--- src/rtl/riscv_mem_pkg.sv ---
// Shared types for the single-port memory scheduler: FSM states, the latched
// request record and the instruction-word select helper.
package riscv_mem_pkg;

    localparam int MEM_W   = 64;
    localparam int INSTR_W = 32;

    typedef enum logic [1:0] {
        IDLE,
        ACCESS,
        RESP
    } arb_state_t;

    // owner: 1 = data path, 0 = fetch path; wsel picks the upper fetch word
    typedef struct packed {
        logic               owner;
        logic               we;
        logic [MEM_W-1:0]   addr;
        logic               wsel;
        logic [MEM_W-1:0]   wdata;
    } arb_req_t;

    function automatic logic [INSTR_W-1:0] selectWord(input logic [MEM_W-1:0] dword,
                                                      input logic hi);
        return hi ? dword[MEM_W-1:INSTR_W] : dword[INSTR_W-1:0];
    endfunction

endpackage

--- src/rtl/mem_port_arbiter.sv ---
// Shares one 64-bit fixed-latency memory port between instruction fetch and
// data load/store, using level-req / pulse-ack handshakes on both sides.
//
// state  | meaning
// IDLE   | no access in flight; arbitrate any pending request
// ACCESS | address (and one-cycle store strobe) on the port, counting latency
// RESP   | read data captured, owner's ack pulses, always back to IDLE
module mem_port_arbiter
    import riscv_mem_pkg::*;
#(
    parameter int MEM_LAT  = 2,
    parameter bit FIX_PRIO = 1'b0
) (
    input  logic              clock,
    input  logic              reset,
    input  logic              i_req,
    input  logic [MEM_W-1:0]  i_addr,
    output logic              i_ack,
    output logic [INSTR_W-1:0] i_rdata,
    input  logic              d_req,
    input  logic              d_we,
    input  logic [MEM_W-1:0]  d_addr,
    input  logic [MEM_W-1:0]  d_wdata,
    output logic              d_ack,
    output logic [MEM_W-1:0]  d_rdata,
    output logic [MEM_W-1:0]  m_raddress,
    output logic [MEM_W-1:0]  m_waddress,
    output logic [MEM_W-1:0]  m_datain,
    output logic              m_wr,
    input  logic [MEM_W-1:0]  m_dataout,
    output logic              busy,
    output logic              grant_d
);

    localparam int CNT_W = $clog2(MEM_LAT + 1);

    arb_state_t       state;
    arb_req_t         cur;
    arb_req_t         nextReq;
    logic [CNT_W-1:0] cnt;
    logic             lastD;
    logic             pickD;
    logic             anyReq;
    logic             unusedAddrBits;

    assign unusedAddrBits = ^{i_addr[1:0], d_addr[2:0]};

    // Tie-break: fixed data priority, or whoever was not served last.
    always_comb begin
        anyReq = i_req | d_req;
        pickD  = 1'b0;
        if (i_req && d_req) begin
            pickD = FIX_PRIO ? 1'b1 : !lastD;
        end else begin
            pickD = d_req;
        end
    end

    always_comb begin
        nextReq       = '0;
        nextReq.owner = pickD;
        if (pickD) begin
            nextReq.we    = d_we;
            nextReq.addr  = {d_addr[MEM_W-1:3], 3'b000};
            nextReq.wdata = d_wdata;
        end else begin
            nextReq.addr  = {i_addr[MEM_W-1:3], 3'b000};
            nextReq.wsel  = i_addr[2];
        end
    end

    always_ff @(posedge clock) begin
        if (reset) begin
            state      <= IDLE;
            cur        <= '0;
            cnt        <= '0;
            lastD      <= 1'b0;
            i_ack      <= 1'b0;
            d_ack      <= 1'b0;
            i_rdata    <= '0;
            d_rdata    <= '0;
            m_raddress <= '0;
            m_waddress <= '0;
            m_datain   <= '0;
            m_wr       <= 1'b0;
            busy       <= 1'b0;
            grant_d    <= 1'b0;
        end else begin
            i_ack <= 1'b0;
            d_ack <= 1'b0;
            m_wr  <= 1'b0;
            case (state)
                IDLE: begin
                    if (anyReq) begin
                        state      <= ACCESS;
                        cur        <= nextReq;
                        cnt        <= CNT_W'(MEM_LAT - 1);
                        lastD      <= pickD;
                        grant_d    <= pickD;
                        busy       <= 1'b1;
                        m_raddress <= nextReq.addr;
                        m_waddress <= nextReq.addr;
                        m_datain   <= nextReq.wdata;
                        m_wr       <= nextReq.owner & nextReq.we;
                    end
                end
                ACCESS: begin
                    if (cnt == '0) begin
                        state      <= RESP;
                        m_raddress <= '0;
                        m_waddress <= '0;
                        m_datain   <= '0;
                        if (cur.owner) begin
                            d_ack <= 1'b1;
                            if (!cur.we) begin
                                d_rdata <= m_dataout;
                            end
                        end else begin
                            i_ack   <= 1'b1;
                            i_rdata <= selectWord(m_dataout, cur.wsel);
                        end
                    end else begin
                        cnt        <= cnt - 1'b1;
                        m_raddress <= cur.addr;
                        m_waddress <= cur.addr;
                        m_datain   <= cur.wdata;
                    end
                end
                RESP: begin
                    state <= IDLE;
                    busy  <= 1'b0;
                end
                default: begin
                    state <= IDLE;
                    busy  <= 1'b0;
                end
            endcase
        end
    end

    // A requester must hold req until it has seen its ack.
    logic iHeld;
    logic dHeld;

    always_ff @(posedge clock) begin
        iHeld <= !reset && i_req && !i_ack;
        dHeld <= !reset && d_req && !d_ack;
    end

    always_ff @(posedge clock) begin
        if (!reset) begin
            assert (!(iHeld && !i_req)) else $error("i_req dropped before i_ack");
            assert (!(dHeld && !d_req)) else $error("d_req dropped before d_ack");
        end
    end

endmodule

--- config.mk ---
export PLATFORM = asap7
export DESIGN_NAME = mem_port_arbiter
export DESIGN_NICKNAME = d
export VERILOG_FILES = /design/src/rtl/riscv_mem_pkg.sv /design/src/rtl/mem_port_arbiter.sv
export SDC_FILE = /design/constraint.sdc
export NUM_CORES = 1
export LEC_CHECK = 0
export ABC_AREA = 1
export ABC_CLOCK_PERIOD_IN_PS = 317
export BUFFER_PORTS_ARGS = -buffer_cell BUFx2_ASAP7_75t_R
export CELL_PAD_IN_SITES_DETAIL_PLACEMENT = 0
export CELL_PAD_IN_SITES_GLOBAL_PLACEMENT = 1
export CORE_UTILIZATION = 30
export CORNER = TC
export DETAILED_ROUTE_END_ITERATION = 16
export GPL_TIMING_DRIVEN = 0
export PLACE_DENSITY_LB_ADDON = 0.1
export SYNTH_ARGS = -nofsm -noshare
export SYNTH_HDL_FRONTEND = slang
export SYNTH_SLANG_ARGS = --single-unit
--- constraint.sdc ---
# times in ps, capacitances in fF
create_clock -name clock -period 317 [get_ports clock]
set_clock_uncertainty 20 [all_clocks]
set_input_delay 15.85 -clock clock [delete_from_list [all_inputs] [get_ports clock]]
set_output_delay 15.85 -clock clock [all_outputs]
set_load 1 [all_outputs]
# Word-level counts from Yosys, hierarchy flattened
# Index checks and enable logic that the tools add are counted.
# W data, S select, Z words.
totals:
  reg_bits: 363
  inputBits: 261
  output_inout_bits: 293
  wordCells: 63
classes:
  addsub: 1
  eq_ne: 4
  mux: 21
  bitwise_logic: 8
  n_reduce_logical: 14
ops:
  columns: ["operator", "n"]
  rows:
  - ["$mux W64", 6]
  - ["$pmux W64 S2", 2]
  - ["$mux W32", 1]
  - ["$pmux W2 S2", 2]
  - ["$reduce_and A2 Y1", 4]
  - ["$mux W1", 6]
  - ["$mux W2", 3]
  - ["$ne A2 B2 Y1 const B", 3]
  - ["$not A1 Y1", 6]
  - ["$reduce_and A3 Y1", 2]
  - ["$reduce_or A3 Y1", 2]
  - ["$logic_not A2 Y1", 2]
  - ["$reduce_and A4 Y1", 1]
  - ["$eq A2 B1 Y1 const B", 1]
  - ["$pmux W1 S2", 1]
  - ["$reduce_bool A2 Y1", 1]
  - ["$sub A2 B1 Y2 const B", 1]
  - ["$and A1 B1 Y1", 1]
  - ["$logic_and A1 B1 Y1", 1]
  - ["$logic_not A1 Y1", 1]
  - ["$or A1 B1 Y1", 1]

# Longest topological paths before layout
# Gate-level depths: netlist of run 1.
depth:
  ltp_word: 5
  ltp_mapped: 8
  depth_no_buf: 6

# Worst setup path after synthesis of run 1
# No wires, ideal clock.
synth_timing:
  kind: "reg-to-reg"
  startpoint: "register state[1]"
  endpoint: "register m_datain[3]"
  setup_time_ps: 21.0
  arrival_ps: 234.8
  required_time_ps: 276.0
  slack_ps: 41.2
  path_stages_with_launch: 8
  path_buffers: 3
  period_less_slack_ps: 275.8
  cell_sequence: "DFFHQNx1 > INVx2 > NOR2x1 > BUFx3 > BUFx3 > BUFx2 > OR3x1 > AOI21x1"
synth_via:
  elab_chain_cells: 3
  elab_cells_between_ends: 6
  cone_classes: "eq/ne: 2; mux: 1; reduce/logical: 3"
synth_lines:
  columns: ["item", "line", "text"]
  rows:
  - ["start, declared", "mem_port_arbiter.sv:37", "arb_state_t state;"]
  - ["start signal, assigned", "mem_port_arbiter.sv:74", "state <= IDLE;"]
  - ["start signal, assigned", "mem_port_arbiter.sv:95", "state <= ACCESS;"]
  - ["start signal, assigned", "mem_port_arbiter.sv:109", "state <= RESP;"]
  - ["$eq A2 B1 Y1 or $logic_not A2 Y1 (tied branches)", "mem_port_arbiter.sv:92", "case (state)"]
  - ["$reduce_bool A2 Y1 (no source line) or $ne A2 B2 Y1 (tied branches)", null, null]
  - ["$reduce_and A2 Y1 (no source line)", null, null]
  - ["end signal, assigned", "mem_port_arbiter.sv:103", "m_datain <= nextReq.wdata;"]
  - ["end signal, assigned", "mem_port_arbiter.sv:126", "m_datain <= cur.wdata;"]
  - ["end, declared", "mem_port_arbiter.sv:28", "output logic [MEM_W-1:0] m_datain,"]
# Several ways; a longest one is shown, not always the timed one.
# A chain may end at the register's enable or synchronous reset.

# Worst setup path in the final report of run 1
layout_timing:
  startpoint: "register cnt[1]"
  endpoint: "register m_datain[32]"
layout_via:
  elab_chain_cells: 3
layout_lines:
  columns: ["item", "line", "text"]
  rows:
  - ["start, declared", "mem_port_arbiter.sv:40", "logic [CNT_W-1:0] cnt;"]
  - ["start signal, assigned", "mem_port_arbiter.sv:97", "cnt <= CNT_W'(MEM_LAT - 1);"]
  - ["start signal, assigned", "mem_port_arbiter.sv:123", "cnt <= cnt - 1'b1;"]
  - ["$logic_not A2 Y1", "mem_port_arbiter.sv:108", "if (cnt == '0) begin"]
  - ["$mux W64", "mem_port_arbiter.sv:108", null]
  - ["$pmux W64 S2", "mem_port_arbiter.sv:92", null]
# Every way passes these cells.

==> results of run 1 <==
## stage by stage
stage	total power [mW]	utilization, %	hold WS [ps]	TNS (ps)	setup WS [ps]
2_1_floorplan	2.64	-	6.66	0	41.2
3_3_place_gp	2.98	34.7	27.6	-1732	-18.6
3_5_place_dp	2.99	34.7	27.4	-1872	-19.9
4_1_cts	4.29	40.8	-66.6	-18.0	-2.92
5_1_grt	4.53	44.4	-0.0696	-33.8	-3.42
6_report	4.38	44.4	2.56	0	10.6
## power by group through the flow
stage / clock network (mW) / registers [mW] / logic (mW)
after CTS: 1.17 / 1.61 / 1.51
after floorplan: 0 / 1.64 / 0.994
after global routing: 1.21 / 1.61 / 1.71
final: 1.15 / 1.61 / 1.62
after global placement: 0 / 1.65 / 1.33
after detailed placement: 0 / 1.65 / 1.33
## worst min-delay path by stage
stage                     cells after the start       end       start
after floorplan                               2      m_wr        d_we
after global placement                        3  cur[129]        d_we
after detailed placement                      3  cur[129]        d_we
after CTS                                     5  cur[124]  i_addr[59]
after global routing                          9   cur[95]  i_addr[30]
final                                         5     lastD       reset
## critical path: stages (launching register included)
cell and delay [ps]:
DFFHQNx1_ASAP7_75t_R 54, BUFx3_ASAP7_75t_R 40, BUFx2_ASAP7_75t_R 53, BUFx2_ASAP7_75t_R 56, AOI21x1_ASAP7_75t_R 22, NAND2x1_ASAP7_75t_R 14
AND2x2_ASAP7_75t_R 22, AOI21x1_ASAP7_75t_R 10
## sequential cells by signal, summed over array words and instances (netlist names)
signal	cells
busy	1
cnt	2
cur	127
d_ack	1
d_rdata	64
i_ack	1
i_rdata	32
lastD	1
m_datain	64
m_waddress	61
m_wr	1
state	2
## routing by layer
layer  global-route usage, %  routed length, um
M2                      23.5               4440
M7                         0                  0
M6                         0                  0
M5                      2.42                404
M3                      20.3               5220
M4                      2.71                727
## Yosys cell counts
library cell / n
OR3x1_ASAP7_75t_R: 66
BUFx4f_ASAP7_75t_R: 1
INVx2_ASAP7_75t_R: 4
TIELOx1_ASAP7_75t_R: 1
NAND2x2_ASAP7_75t_R: 1
AOI211x1_ASAP7_75t_R: 34
DFFHQNx1_ASAP7_75t_R: 357
BUFx2_ASAP7_75t_R: 265
BUFx5_ASAP7_75t_R: 3
AND2x2_ASAP7_75t_R: 192
NOR2x2_ASAP7_75t_R: 1
OA21x2_ASAP7_75t_R: 35
AOI21x1_ASAP7_75t_R: 501
OAI21x1_ASAP7_75t_R: 345
BUFx3_ASAP7_75t_R: 24
NOR2x1_ASAP7_75t_R: 132
AO21x1_ASAP7_75t_R: 63
NAND2x1_ASAP7_75t_R: 201
AND3x1_ASAP7_75t_R: 2
INVx1_ASAP7_75t_R: 479
NAND3x1_ASAP7_75t_R: 65
BUFx6f_ASAP7_75t_R: 1
## cells by family after synthesis
kind of cell / Yosys count
buffers and inverters: 777
AND/OR/NAND/NOR: 660
flip-flops: 357
AO/OA/AOI/OAI: 978
other: 1
## cell type report
cell class                 count  area [um^2]  area share (%)
multi-input combinational   1638          176            37.1
timing repair buffer        1815          132            27.8
sequential                   357          104            21.9
buffer                       292         22.7            4.77
inverter                     483         21.2            4.46
clock buffer                  41         9.71            2.04
tap                          303         8.84            1.86
tie                            6        0.262          0.0552
clock inverter                 2        0.146          0.0306
## repair_timing
| item | in CTS | in global routing |
|---|---|---|
| hold buffers | 736 | 531 |
| endpoints found under the setup margin | 196 | 180 |
| hold endpoints to repair | 351 | 227 |
| resized for setup | 17 | 32 |
| pin swaps | 0 | 1 |
| setup buffers | 6 | 2 |
==> flow_results.org, run 1 <==
** Setup path
- Crit path max fanout :: 10
- In this run the worst setup path begins at cnt[1].
- Crit end category :: flop
- Startpoint type of the worst setup path :: flop
- Data required time of the critical path :: between 300 and 400 ps
- Worst flop-to-flop path endpoint :: m_datain[32]
- Reg-to-reg critical path startpoint :: cnt[1]
- For flop-to-flop paths, the worst setup slack is 11 ps.
- End of the critical path :: m_datain[32]
- The critical path is of the flop to flop type.
- Critical Path AT :: 378 ps
- Number of cells on the worst reg-to-reg path :: 7

** Synthesis
- Syn Inst Count :: about 2.8k
- Simple-gate share of the synthesized area :: around a fifth
- Biggest area contributors in the synthesized netlist :: DFFHQNx1_ASAP7_75t_R, AOI21x1_ASAP7_75t_R, OAI21x1_ASAP7_75t_R
- Share of Yosys cell area claimed by the top area cell type :: roughly 32%
- The synthesized netlist devotes 0% of its cell area to adder and majority cells.
- Xor-xnor portion of the synthesized cell area :: 0%
- The synthesized design contains between 300 and 400 register bits.
- Post-synth top area cell :: DFFHQNx1_ASAP7_75t_R
- The average instance in the mapped netlist occupies between 0.1 and 0.15 um^2.
- The mapped netlist covers roughly 320 um^2.
- For this run, the number of Yosys warnings is 1.
- After synthesis, the largest family of logic cells by area is compound AO/OA/AOI/OAI gates.
- Summing the sequential cell areas from Yosys gives 32.2% of the chip area.
- Fraction of the mapped netlist area in compound gates :: 35.1%
- Post-synthesis cell type count :: 22

** Finish
- Most common library cell in the layout ignoring fill and taps :: BUFx2_ASAP7_75t_R
- The post-route netlist has around 51% of its cells at a drive strength greater than 1.
- Non-filler instance count after layout :: 4937
- At the end of the flow, the number of nets in the layout was 4878.
- The filler cells instantiated in the layout total between 5k and 6k.
- Antenna Diode Count :: 0
- Design area :: 476 um^2
- In the layout the commonest cells are BUFx2_ASAP7_75t_R, AOI21x1_ASAP7_75t_R, INVx1_ASAP7_75t_R.
- Layout area overhead :: 47.0%

** Clocking
- CTS tree :: built
- Later-pin clock latency in the skew report :: 97 ps
- The longest clock path from root to sink contains 3 buffers.
- In this run the number of H-tree levels came out at 1.
- The tree is rooted in a BUFx8_ASAP7_75t_R.
- Inserted Clock Buffers :: 24
- After clock tree synthesis, the clock-pin slew on the worst setup and hold paths is 16 ps.
- Counting every sink on the clock net gives 357.

** Die
- IO Count :: 554
- The floorplan step set the die height to 34.8 um.
- The die is between 30 and 40 um wide.
- The die covers 0.00121 mm^2.
- Row generation in the floorplan step produced 121 rows.
- Core outline area :: around 0.0011 mm^2
- Starting density of the core :: 30.2%

** Timing
- For the pin with the worst max-slew slack, the measured transition is approximately 110 ps.
- Setup repair after global routing missed its margin :: true
- Final count of pins violating max slew :: 0
- In this run the tightest slew margin relative to its limit is 65.7%.
- Count of final setup violators :: 0
- Shortest period the worst path allows :: approximately 300 ps
- Fmax :: 3260 MHz
- Final cycle utilization of the critical path :: 96.7%
- Number of endpoints with negative hold slack in the final report :: 0

** Drt
- Dividing the detail-routed wire length by the instance count gives 2.19 um.
- For this run, the detailed router's first-pass iteration total came to 4.
- Once detail routing completed, the nets flagged for antenna violations numbered 0.
- Residual DRC :: 0
- Via density :: 6.12
- Total number of vias :: 30.2k
- 1st-iter DRT viols :: 212
- For this block, the routed nets add up to 10800 um of wire.

** Placed design
- Counting tap cells, the placed design contains a total of 3621 instances.
- After detailed placement, the total cell area comes to 372 um^2.
- Global placer's final weighted congestion :: 0.555
- Buffers placed on the I/O ports in this run total 540.
- Total half-perimeter wirelength after legalization and detailed placement :: 7910 um

** Global route
- Remaining Overflow, GRT :: 0
- The via count of the first global-routing pass came to around 27k.
- First-pass GRT wire length :: around 15000 um
- GRT Resource Usage Total :: 10.1%
- Pin count of the biggest net entering global routing :: 21

** Power
- The clock network is responsible for between 20% and 30% of the overall power.
- Net switching power :: around 1.5 mW
- Fraction of power consumed by sequential logic :: 36.7%
- Combinational cells account for 37.1% of the total power.
- The worst-case IR drop observed on VDD is 7060 uV.
- Net switching is between 30% and 40% of the power.
- Dividing total power by cell area gives a power density of approximately 9000 mW/mm^2.
- Internal power comes to 2.90 mW.
- For this design the static power due to leakage is ~400 nW.

** Worst hold path
- The min-delay analysis places its worst path in the category primary input to flop.

** Outcome
- The run finished with clean final reports.

** Flow run
- Max-cap violations in this run came to 0.
No activity file was read; power rests on OpenSTA's default activity.
==> run 2: changes to the inputs <==
--- a/config.mk
+++ b/config.mk
@@ -6,12 +6,13 @@
 export NUM_CORES = 1
 export LEC_CHECK = 0
 export ABC_AREA = 1
-export ABC_CLOCK_PERIOD_IN_PS = 317
+export ABC_CLOCK_PERIOD_IN_PS = 285
 export BUFFER_PORTS_ARGS = -buffer_cell BUFx2_ASAP7_75t_R
 export CELL_PAD_IN_SITES_DETAIL_PLACEMENT = 0
 export CELL_PAD_IN_SITES_GLOBAL_PLACEMENT = 1
 export CORE_UTILIZATION = 30
 export CORNER = TC
+export CTS_BUF_LIST = BUFx8_ASAP7_75t_R
 export DETAILED_ROUTE_END_ITERATION = 16
 export GPL_TIMING_DRIVEN = 0
 export PLACE_DENSITY_LB_ADDON = 0.1
==> constraint.sdc (replaced) <==
# times in ps, capacitances in fF
create_clock -name clock -period 285 [get_ports clock]
set_clock_uncertainty 20 [all_clocks]
set_input_delay 14.25 -clock clock [delete_from_list [all_inputs] [get_ports clock]]
set_output_delay 14.25 -clock clock [all_outputs]
set_load 1 [all_outputs]
==> run 2 against run 1 <==
Net effect:
- global-route usage is 0.15 points higher
- fmax increased by 10%
- critical path depth did not move
- combinational power grew 12%
- cell area increased by 0.16%
- non-clock buffer count is 96 lower
- register-to-register slack worse by 3 ps
- first-iteration DRC count down 0.47%
- worst setup slack got worse by 2.9 ps
- clock power up 22%
- critical path type unchanged
- critical endpoint is now m_datain[59]
- largest cell class unchanged
- largest power group unchanged
==> flow_results.org, run 2 (synthesis results as in run 1) <==
** Drt
- The post-detailed-route DRC marker count came to 0 (unchanged).
- The number of nets with antenna violations after detailed routing came to 0 (unchanged).
- The number of search-and-repair iterations in the first detailed-routing pass was 4 (unchanged).
- The average routed wire per standard cell was 2.22 um (+1.5%).
- The routed wire length on M3 is 5220 um (about the same).
- Total number of vias :: 30.0k (-0.66%)
- Wire length on M4 :: 729 um (+0.28%)
- Sum of routed wire length over all layers :: 10900 um (+0.51%)
- The DRC marker count from the first detailed-route iteration was 211 (-0.47%).
- The M2 layer wirelength in the final routing was 4420 um (-0.50%).
- The via density per instance was 6.14 (+0.32%).

** Die
- The area enclosed by the die boundary was 0.00121 mm^2 (unchanged).
- The initial standard-cell utilization of the core came to 30.2% (unchanged).
- The I/O pin count came to 554 (unchanged).
- The vertical extent of the die is 34.8 um (unchanged).
- Core outline area :: 0.00107 mm^2 (unchanged)
- The width of the chip is 34.8 um (unchanged).
- # rows :: 121 (unchanged)

** Global route
- The M4 global-route usage came to 3.15% (+0.44 points).
- The wire length of the first global-routing pass came to 15500 um (+0.93%).
- GRT Resource Usage Total :: 10.2% (+0.15 points)
- The maximum number of pins on one net before global-route repair is 14 (-33%).
- M2 is the most crowded layer.
- M3 Track Usage GR :: 20.5% (+0.13 points)
- The M2 track demand over resource is 23.4% (-0.13 points).
- Remaining Overflow, GRT :: 0 (unchanged)
- The via count of the first global-routing pass came to 27.4k (+1.2%).

** Flow run
- The max capacitance violation total is 0 (unchanged).

** Power
- Peak supply drop :: 5330 uV (-24%)
- Power consumption :: 5.01 mW (+14%)
- Cell Pwr Density :: 10500 mW/mm^2 (+14%)
- The leakage power came to 412 nW (+0.92%).

** Finish
- Net count of the finished layout :: 4808 (-1.4%)
- The library cell used most frequently in the layout, excluding fill and tap cells, is BUFx2_ASAP7_75t_R.
- The library cells used most frequently in the layout, excluding fill and tap cells, are BUFx2_ASAP7_75t_R, AOI21x1_ASAP7_75t_R, INVx1_ASAP7_75t_R.
- The number of flip-flops under the largest register name is 127 (unchanged).
- More flip-flops sit in one register than any other, and that register is cur.
- Antenna Diode Count :: 0 (unchanged)
- The area of all placed cells without fillers came to 476 um^2 (+0.16%).
- The number of standard cells in the layout, taps in and fillers out came to 4889 (-0.97%).
- Layout area overhead :: 47.2%
- Largest regs :: cur x127, d_rdata x64, m_datain x64
- Fraction of final layout cells with drive strength greater than 1 :: 50.8% (-0.68 points)

** Setup path
- Worst Setup Path Type :: flop to flop
- Crit end category :: flop
- STA classifies the critical path startpoint as a flop.
- The peak fanout along the critical path was 10 (unchanged).
- Data required time of the critical path :: 341 ps (-47 ps)
- The signal arrival time at the worst endpoint came to 333 ps (-44 ps).

** Timing
- Setup repair after global routing could not meet its margin everywhere.
- Number of endpoints with negative hold slack in the final report :: 0 (unchanged)
- Final cycle utilization of the critical path :: 97.3% (+0.65 points)
- The number of max-slew violations in the final report came to 0 (unchanged).
- Fmax :: 3610 MHz (+10%)
- The post-route worst hold slack came to 10.4 ps (+7.89 ps).
- Shortest period the worst path allows :: 277 ps (-29.1 ps)
- The relative slew slack was 70.5% (+4.8 points).
- The number of endpoints failing setup at the final stage is 0 (unchanged).
- The transition at the pin with the smallest max-transition slack was 94.4 ps (-15.3 ps).

** Clocking
- The clock transition at the registers of the reported paths was 14 ps (-2 ps).
- TritonCTS built the clock tree.
- Later-pin clock latency in the skew report :: 93 ps (-4 ps)
- The maximum number of buffers from clock root to sink was 3 (unchanged).
- Clock root buffer :: BUFx8_ASAP7_75t_R
- The total CTS buffers is 50 (+110%).
- Clock sink total :: 357 (unchanged)
- The number of levels the H-tree was split into came to 2 (+1).

** Placed design
- The number of port buffers is 540 (unchanged).
- Placed instance area :: 372 um^2 (unchanged)
- The routability-driven placement congestion ratio was 0.555 (unchanged).
- Total half-perimeter wirelength after legalization and detailed placement :: 7910 um (unchanged)
- The cell count after placement is 3621 (unchanged).

** Worst hold path
- Worst hold-check path type :: primary input to flop

** Outcome
- The flow ran to the end, and the final reports show no timing, DRC or antenna violations.
-- run 2: cell types whose count changed in the layout (fill, tap and decap cells not counted), sizes merged --
cell / delta
BUF: -71
INV: +23
-- run 2: final timing paths --
path,end,cells past startpoint,from,slack (ps)
worst min-delay path,cur[112],9,i_addr[47],10
worst max register to register,m_datain[59],7,state[1],8
worst min register to register,d_rdata[1],3,d_rdata[1],43
worst max-delay path,m_datain[59],7,state[1],8
-- run 2: timing repair --
item | CTS | global route
pin swaps | 1 | 0
hold endpoints to repair | 351 | 256
endpoints found under the setup margin | 319 | 330
resized for setup | 111 | 99
cloned | 0 | 1
setup buffers | 12 | 13
hold buffers | 748 | 403
-- run 2: power by group --
group / leakage, nW / internal, mW / switching, mW / total (mW)
Clock: 16.8 / 0.798 / 0.604 / 1.40
Combinational: 315 / 0.829 / 0.989 / 1.82
Sequential: 80.2 / 1.71 / 0.0768 / 1.79
-- run 2: cell type report --
cell class / instances / area, um^2
Buffer: 294 / 26.8
Clock buffer: 66 / 11.5
Clock inverter: 25 / 1.33
Fill cell: 5826 / 594
Inverter: 483 / 21.2
Multi-Input combinational cell: 1638 / 177
Sequential cell: 357 / 104
Tap cell: 303 / 8.84
Tie cell: 6 / 0.262
Timing Repair Buffer: 1717 / 126
-- run 2: through the flow --
| stage | utilization, % | TNS [ps] | setup slack [ps] |
|---|---|---|---|
| floorplan | - | 0 | 9.21 |
| global placement | 34.7 | -10256 | -50.6 |
| detailed placement | 34.7 | -10647 | -51.9 |
| CTS | 41.4 | -49.7 | -4.04 |
| global route | 44.5 | -8.55 | -1.24 |
| finish | 44.5 | 0 | 7.68 |
-- run 2: critical path, stage by stage (launching register included) --
cell                  delay, ps
DFFHQNx1_ASAP7_75t_R         61
INVx2_ASAP7_75t_R            22
NOR2x2_ASAP7_75t_R           22
BUFx6f_ASAP7_75t_R           27
BUFx6f_ASAP7_75t_R           26
BUFx3_ASAP7_75t_R            32
OR3x1_ASAP7_75t_R            35
AOI21x1_ASAP7_75t_R          13
-- run 2: per-layer routing --
metal	part of all wire [%]	up-vias
M7	0	-
M5	4.5	2
M1	-	12300
M2	41	16100
M6	0	0
M3	48	1251
M4	6.7	392
==> run 3: changes to the inputs <==
--- a/config.mk
+++ b/config.mk
@@ -6,7 +6,7 @@
 export NUM_CORES = 1
 export LEC_CHECK = 0
 export ABC_AREA = 1
-export ABC_CLOCK_PERIOD_IN_PS = 285
+export ABC_CLOCK_PERIOD_IN_PS = 220
 export BUFFER_PORTS_ARGS = -buffer_cell BUFx2_ASAP7_75t_R
 export CELL_PAD_IN_SITES_DETAIL_PLACEMENT = 0
 export CELL_PAD_IN_SITES_GLOBAL_PLACEMENT = 1
@@ -15,7 +15,7 @@
 export CTS_BUF_LIST = BUFx8_ASAP7_75t_R
 export DETAILED_ROUTE_END_ITERATION = 16
 export GPL_TIMING_DRIVEN = 0
-export PLACE_DENSITY_LB_ADDON = 0.1
+export PLACE_DENSITY_LB_ADDON = 0.12
 export SYNTH_ARGS = -nofsm -noshare
 export SYNTH_HDL_FRONTEND = slang
 export SYNTH_SLANG_ARGS = --single-unit
==> constraint.sdc (replaced) <==
# times in ps, capacitances in fF
create_clock -name clock -period 220 [get_ports clock]
set_clock_uncertainty 20 [all_clocks]
set_input_delay 11 -clock clock [delete_from_list [all_inputs] [get_ports clock]]
set_output_delay 11 -clock clock [all_outputs]
set_load 1 [all_outputs]
==> run 3 against run 2 <==
Net effect:
- the run now ends with negative setup slack unresolved
- critical endpoint is now m_waddress[58]
- clock-buffer cell count shrank 5
- via count grew 2.3%
- largest cell class unchanged
- total power grew 35%
- clock power grew 24%
- sequential power grew 30%
- cell area grew 5.8%
- sequential share of layout area shrank 1.2 points
==> flow_results.org, run 3 (synthesis results as in run 1) <==
** Outcome
- The flow ran to the end, but the final reports show violations.
- The final reports fail on negative setup slack.

** Worst hold path
- The path class of the tightest hold or removal check is primary input to flop.

** Timing
- Worst hold slack :: 3.55 ps (-6.90 ps)
- Max-Slew Margin vs Limit :: 71.6% (+1.1 points)
- Fmax :: 3630 MHz (+0.60%)
- Setup repair after global routing missed its margin :: true
- Slew @ Worst Pin :: 90.9 ps (-3.50 ps)
- Shortest period the worst path allows :: 276 ps (-1.66 ps)
- The portion of the clock cycle consumed by the worst path in the final layout was 125% (+28 points).
- The final critical-path setup slack came to -55.7 ps (-63.3 ps).
- The number of endpoints failing setup at the final stage is 429 (+429).
- The count of final hold-check violations is 0 (unchanged).
- The number of max-slew violations in the final report was 0 (unchanged).

** Setup path
- The worst endpoint required time is 275 ps (-66 ps).
- The worst setup path is captured at a flop.
- Cell-by-cell listing of the critical path :: BUFx6f > NOR2x2 > BUFx6f > BUFx12f > BUFx12f > NAND2x1 > AND2x2 > AOI21x1
- CP max-delay cell :: DFFHQNx2_ASAP7_75t_R
- The number of buffer and inverter stages on the critical path is 4 (unchanged).
- The setup slack of the worst register-to-register path came to -56 ps (-63 ps).
- Startpoint type of the worst setup path :: flop
- The maximum cell stage delay along the critical path came to 66 ps (+4 ps).
- The critical path is of the flop to flop type.
- The signal arrival time at the worst endpoint is 331 ps (-3 ps).
- Crit path max fanout :: 10 (unchanged)
- Category of cells accounting for the largest share of critical-path delay :: buffers and inverters

** Die
- The vertical extent of the die is 34.8 um (unchanged).
- The area enclosed by the die boundary is 0.00121 mm^2 (unchanged).
- The number of placement rows is 121 (unchanged).
- Starting density of the core :: 30.2% (unchanged)
- The width of the chip was 34.8 um (unchanged).
- Core outline area :: 0.00107 mm^2 (unchanged)
- The I/O pin count is 554 (unchanged).

** Drt
- The number of nets with antenna violations after detailed routing is 0 (unchanged).
- The number of search-and-repair iterations in the first detailed-routing pass is 4 (unchanged).
- The aggregate routed wire length was 11200 um (+3.4%).
- Via density :: 6.20 (+0.91%)
- The total vias in the final route is 30.7k (+2.3%).
- The average routed wire per standard cell came to 2.27 um (+2.1%).
- Residual DRC :: 0 (unchanged)
- 1st-iter DRT viols :: 285 (+35%)

** Placed design
- The half-perimeter wire length of the detailed placement result was 7910 um (about the same).
- The post-placement cell area was 381 um^2 (+2.3%).
- The number of port buffers was 540 (unchanged).
- The cell count after placement came to 3621 (unchanged).
- Global placer's final weighted congestion :: 0.561 (+1.1%)

** Power
- The leakage power is 464 nW (+13%).
- The worst voltage drop across the vdd grid was 6830 uV (+28%).
- Power consumption :: 6.74 mW (+35%)
- The power per cell area came to 13400 mW/mm^2 (+27%).

** Clocking
- The number of clock sinks seen by CTS was 357 (unchanged).
- The total CTS buffers was 50 (unchanged).
- The number of levels the H-tree was split into was 2 (unchanged).
- Clock transition at path regs :: 14 ps (about the same)
- Clock root buffer :: BUFx8_ASAP7_75t_R
- Later-pin clock latency in the skew report :: 91 ps (-2 ps)
- Maximum number of buffers from clock root to sink :: 3 (unchanged)
- TritonCTS built the clock tree.

** Finish
- Layout area overhead :: 55.8%
- Leaving out fill and tap cells, the most frequent cell in the layout is BUFx2_ASAP7_75t_R.
- Counting flops per register, the top entry is cur.
- The area of all placed cells without fillers came to 504 um^2 (+5.8%).
- The layout cell share with drive strength beyond 1 is 52.8% (+2.0 points).
- Most frequent cells in the layout :: BUFx2_ASAP7_75t_R, AOI21x1_ASAP7_75t_R, INVx1_ASAP7_75t_R
- The antenna diode count came to 0 (unchanged).
- In the final layout, the registers with the most flip-flops are cur x127, d_rdata x64, m_datain x64.
- The number of nets in the finished design was 4876 (+1.4%).
- The number of flip-flops under the largest register name is 127 (unchanged).
- The final core utilization is 47.1% (+2.6 points).
- The number of standard cells in the layout, taps in and fillers out came to 4954 (+1.3%).

** Global route
- The total congestion overflow after global routing came to 0 (unchanged).
- The maximum number of pins on one net before global-route repair was 14 (unchanged).
- The wire length of the first global-routing pass was 16100 um (+3.5%).
- GRT Resource Usage Total :: 10.6% (+0.36 points)
- Vias in the first global route :: 28.2k (+3.1%)

** Flow run
- # Max-Cap Violations :: 0 (unchanged)
-- run 3: cell count changes in the layout (fill, tap and decap cells not counted), moves of 3 or more --
cell and change:
AND2x4_ASAP7_75t_R +4, INVx4_ASAP7_75t_R -3, NAND3x1_ASAP7_75t_R -23, AND2x2_ASAP7_75t_R -4
NAND3x2_ASAP7_75t_R +23, BUFx8_ASAP7_75t_R -5, BUFx6f_ASAP7_75t_R +27, BUFx2_ASAP7_75t_R -21
INVx1_ASAP7_75t_R +3, BUFx12f_ASAP7_75t_R +83, NAND2x2_ASAP7_75t_R +42, BUFx3_ASAP7_75t_R -29
NAND2x1_ASAP7_75t_R -41, BUFx4f_ASAP7_75t_R +3
-- run 3: path summary, 6_finish.rpt --
check / startpoint / end / cells past startpoint
min reg2reg: d_rdata[40] / d_rdata[40] / 3
max: state[0] / m_waddress[58] / 8
min: d_req / m_waddress[63] / 6
max reg2reg: state[0] / m_waddress[58] / 8
-- run 3: worst min-delay path: cells and delay by family --
family / cells / cell delay, ps
buffers and inverters: 3 / 80
AOI/OAI and AO/OA: 3 / 34
-- run 3: cell type report --
class | count | area (um^2)
Tie cell | 6 | 0.262
Sequential cell | 357 | 104
Buffer | 292 | 37.1
Clock inverter | 27 | 1.33
Fill cell | 5606 | 567
Tap cell | 303 | 8.84
Inverter | 483 | 21.3
Timing Repair Buffer | 1786 | 138
Clock buffer | 61 | 10.7
Multi-Input combinational cell | 1639 | 182
-- run 3: power breakdown --
part	internal [mW]	switching, mW	total (mW)	leakage (nW)
combinational	1.31	1.39	2.69	368
sequential	2.22	0.0991	2.32	80.3
clock	0.958	0.768	1.73	15.5
-- run 3: repair_timing --
action | 4_1_cts | 5_1_grt
setup buffers | 38 | 8
resized for setup | 289 | 81
hold buffers | 756 | 409
pin swaps | 50 | 105
cloned | 28 | 9
endpoints found under the setup margin | 596 | 642
endpoints found under the hold margin | 351 | 257
-- run 3: routing by layer --
layer | vias to the layer above | track usage [%] | part of all wire [%] | wire [um]
M5 | 0 | 2.64 | 4.0 | 445
M2 | 16600 | 24.6 | 41 | 4610
M3 | 1298 | 21.2 | 48 | 5410
M6 | 0 | 0 | 0 | 0
M4 | 396 | 3.17 | 6.8 | 764
M7 | - | 0 | 0 | 0
M1 | 12400 | - | - | -
-- run 3: stage by stage --
step / setup WS, ps / TNS, ps
final: -55.7 / -16619
after global routing: -64.1 / -22538
after CTS: -52.6 / -17576
after detailed placement: -108 / -25385
after global placement: -103 / -24853
after floorplan: -38.5 / -9032
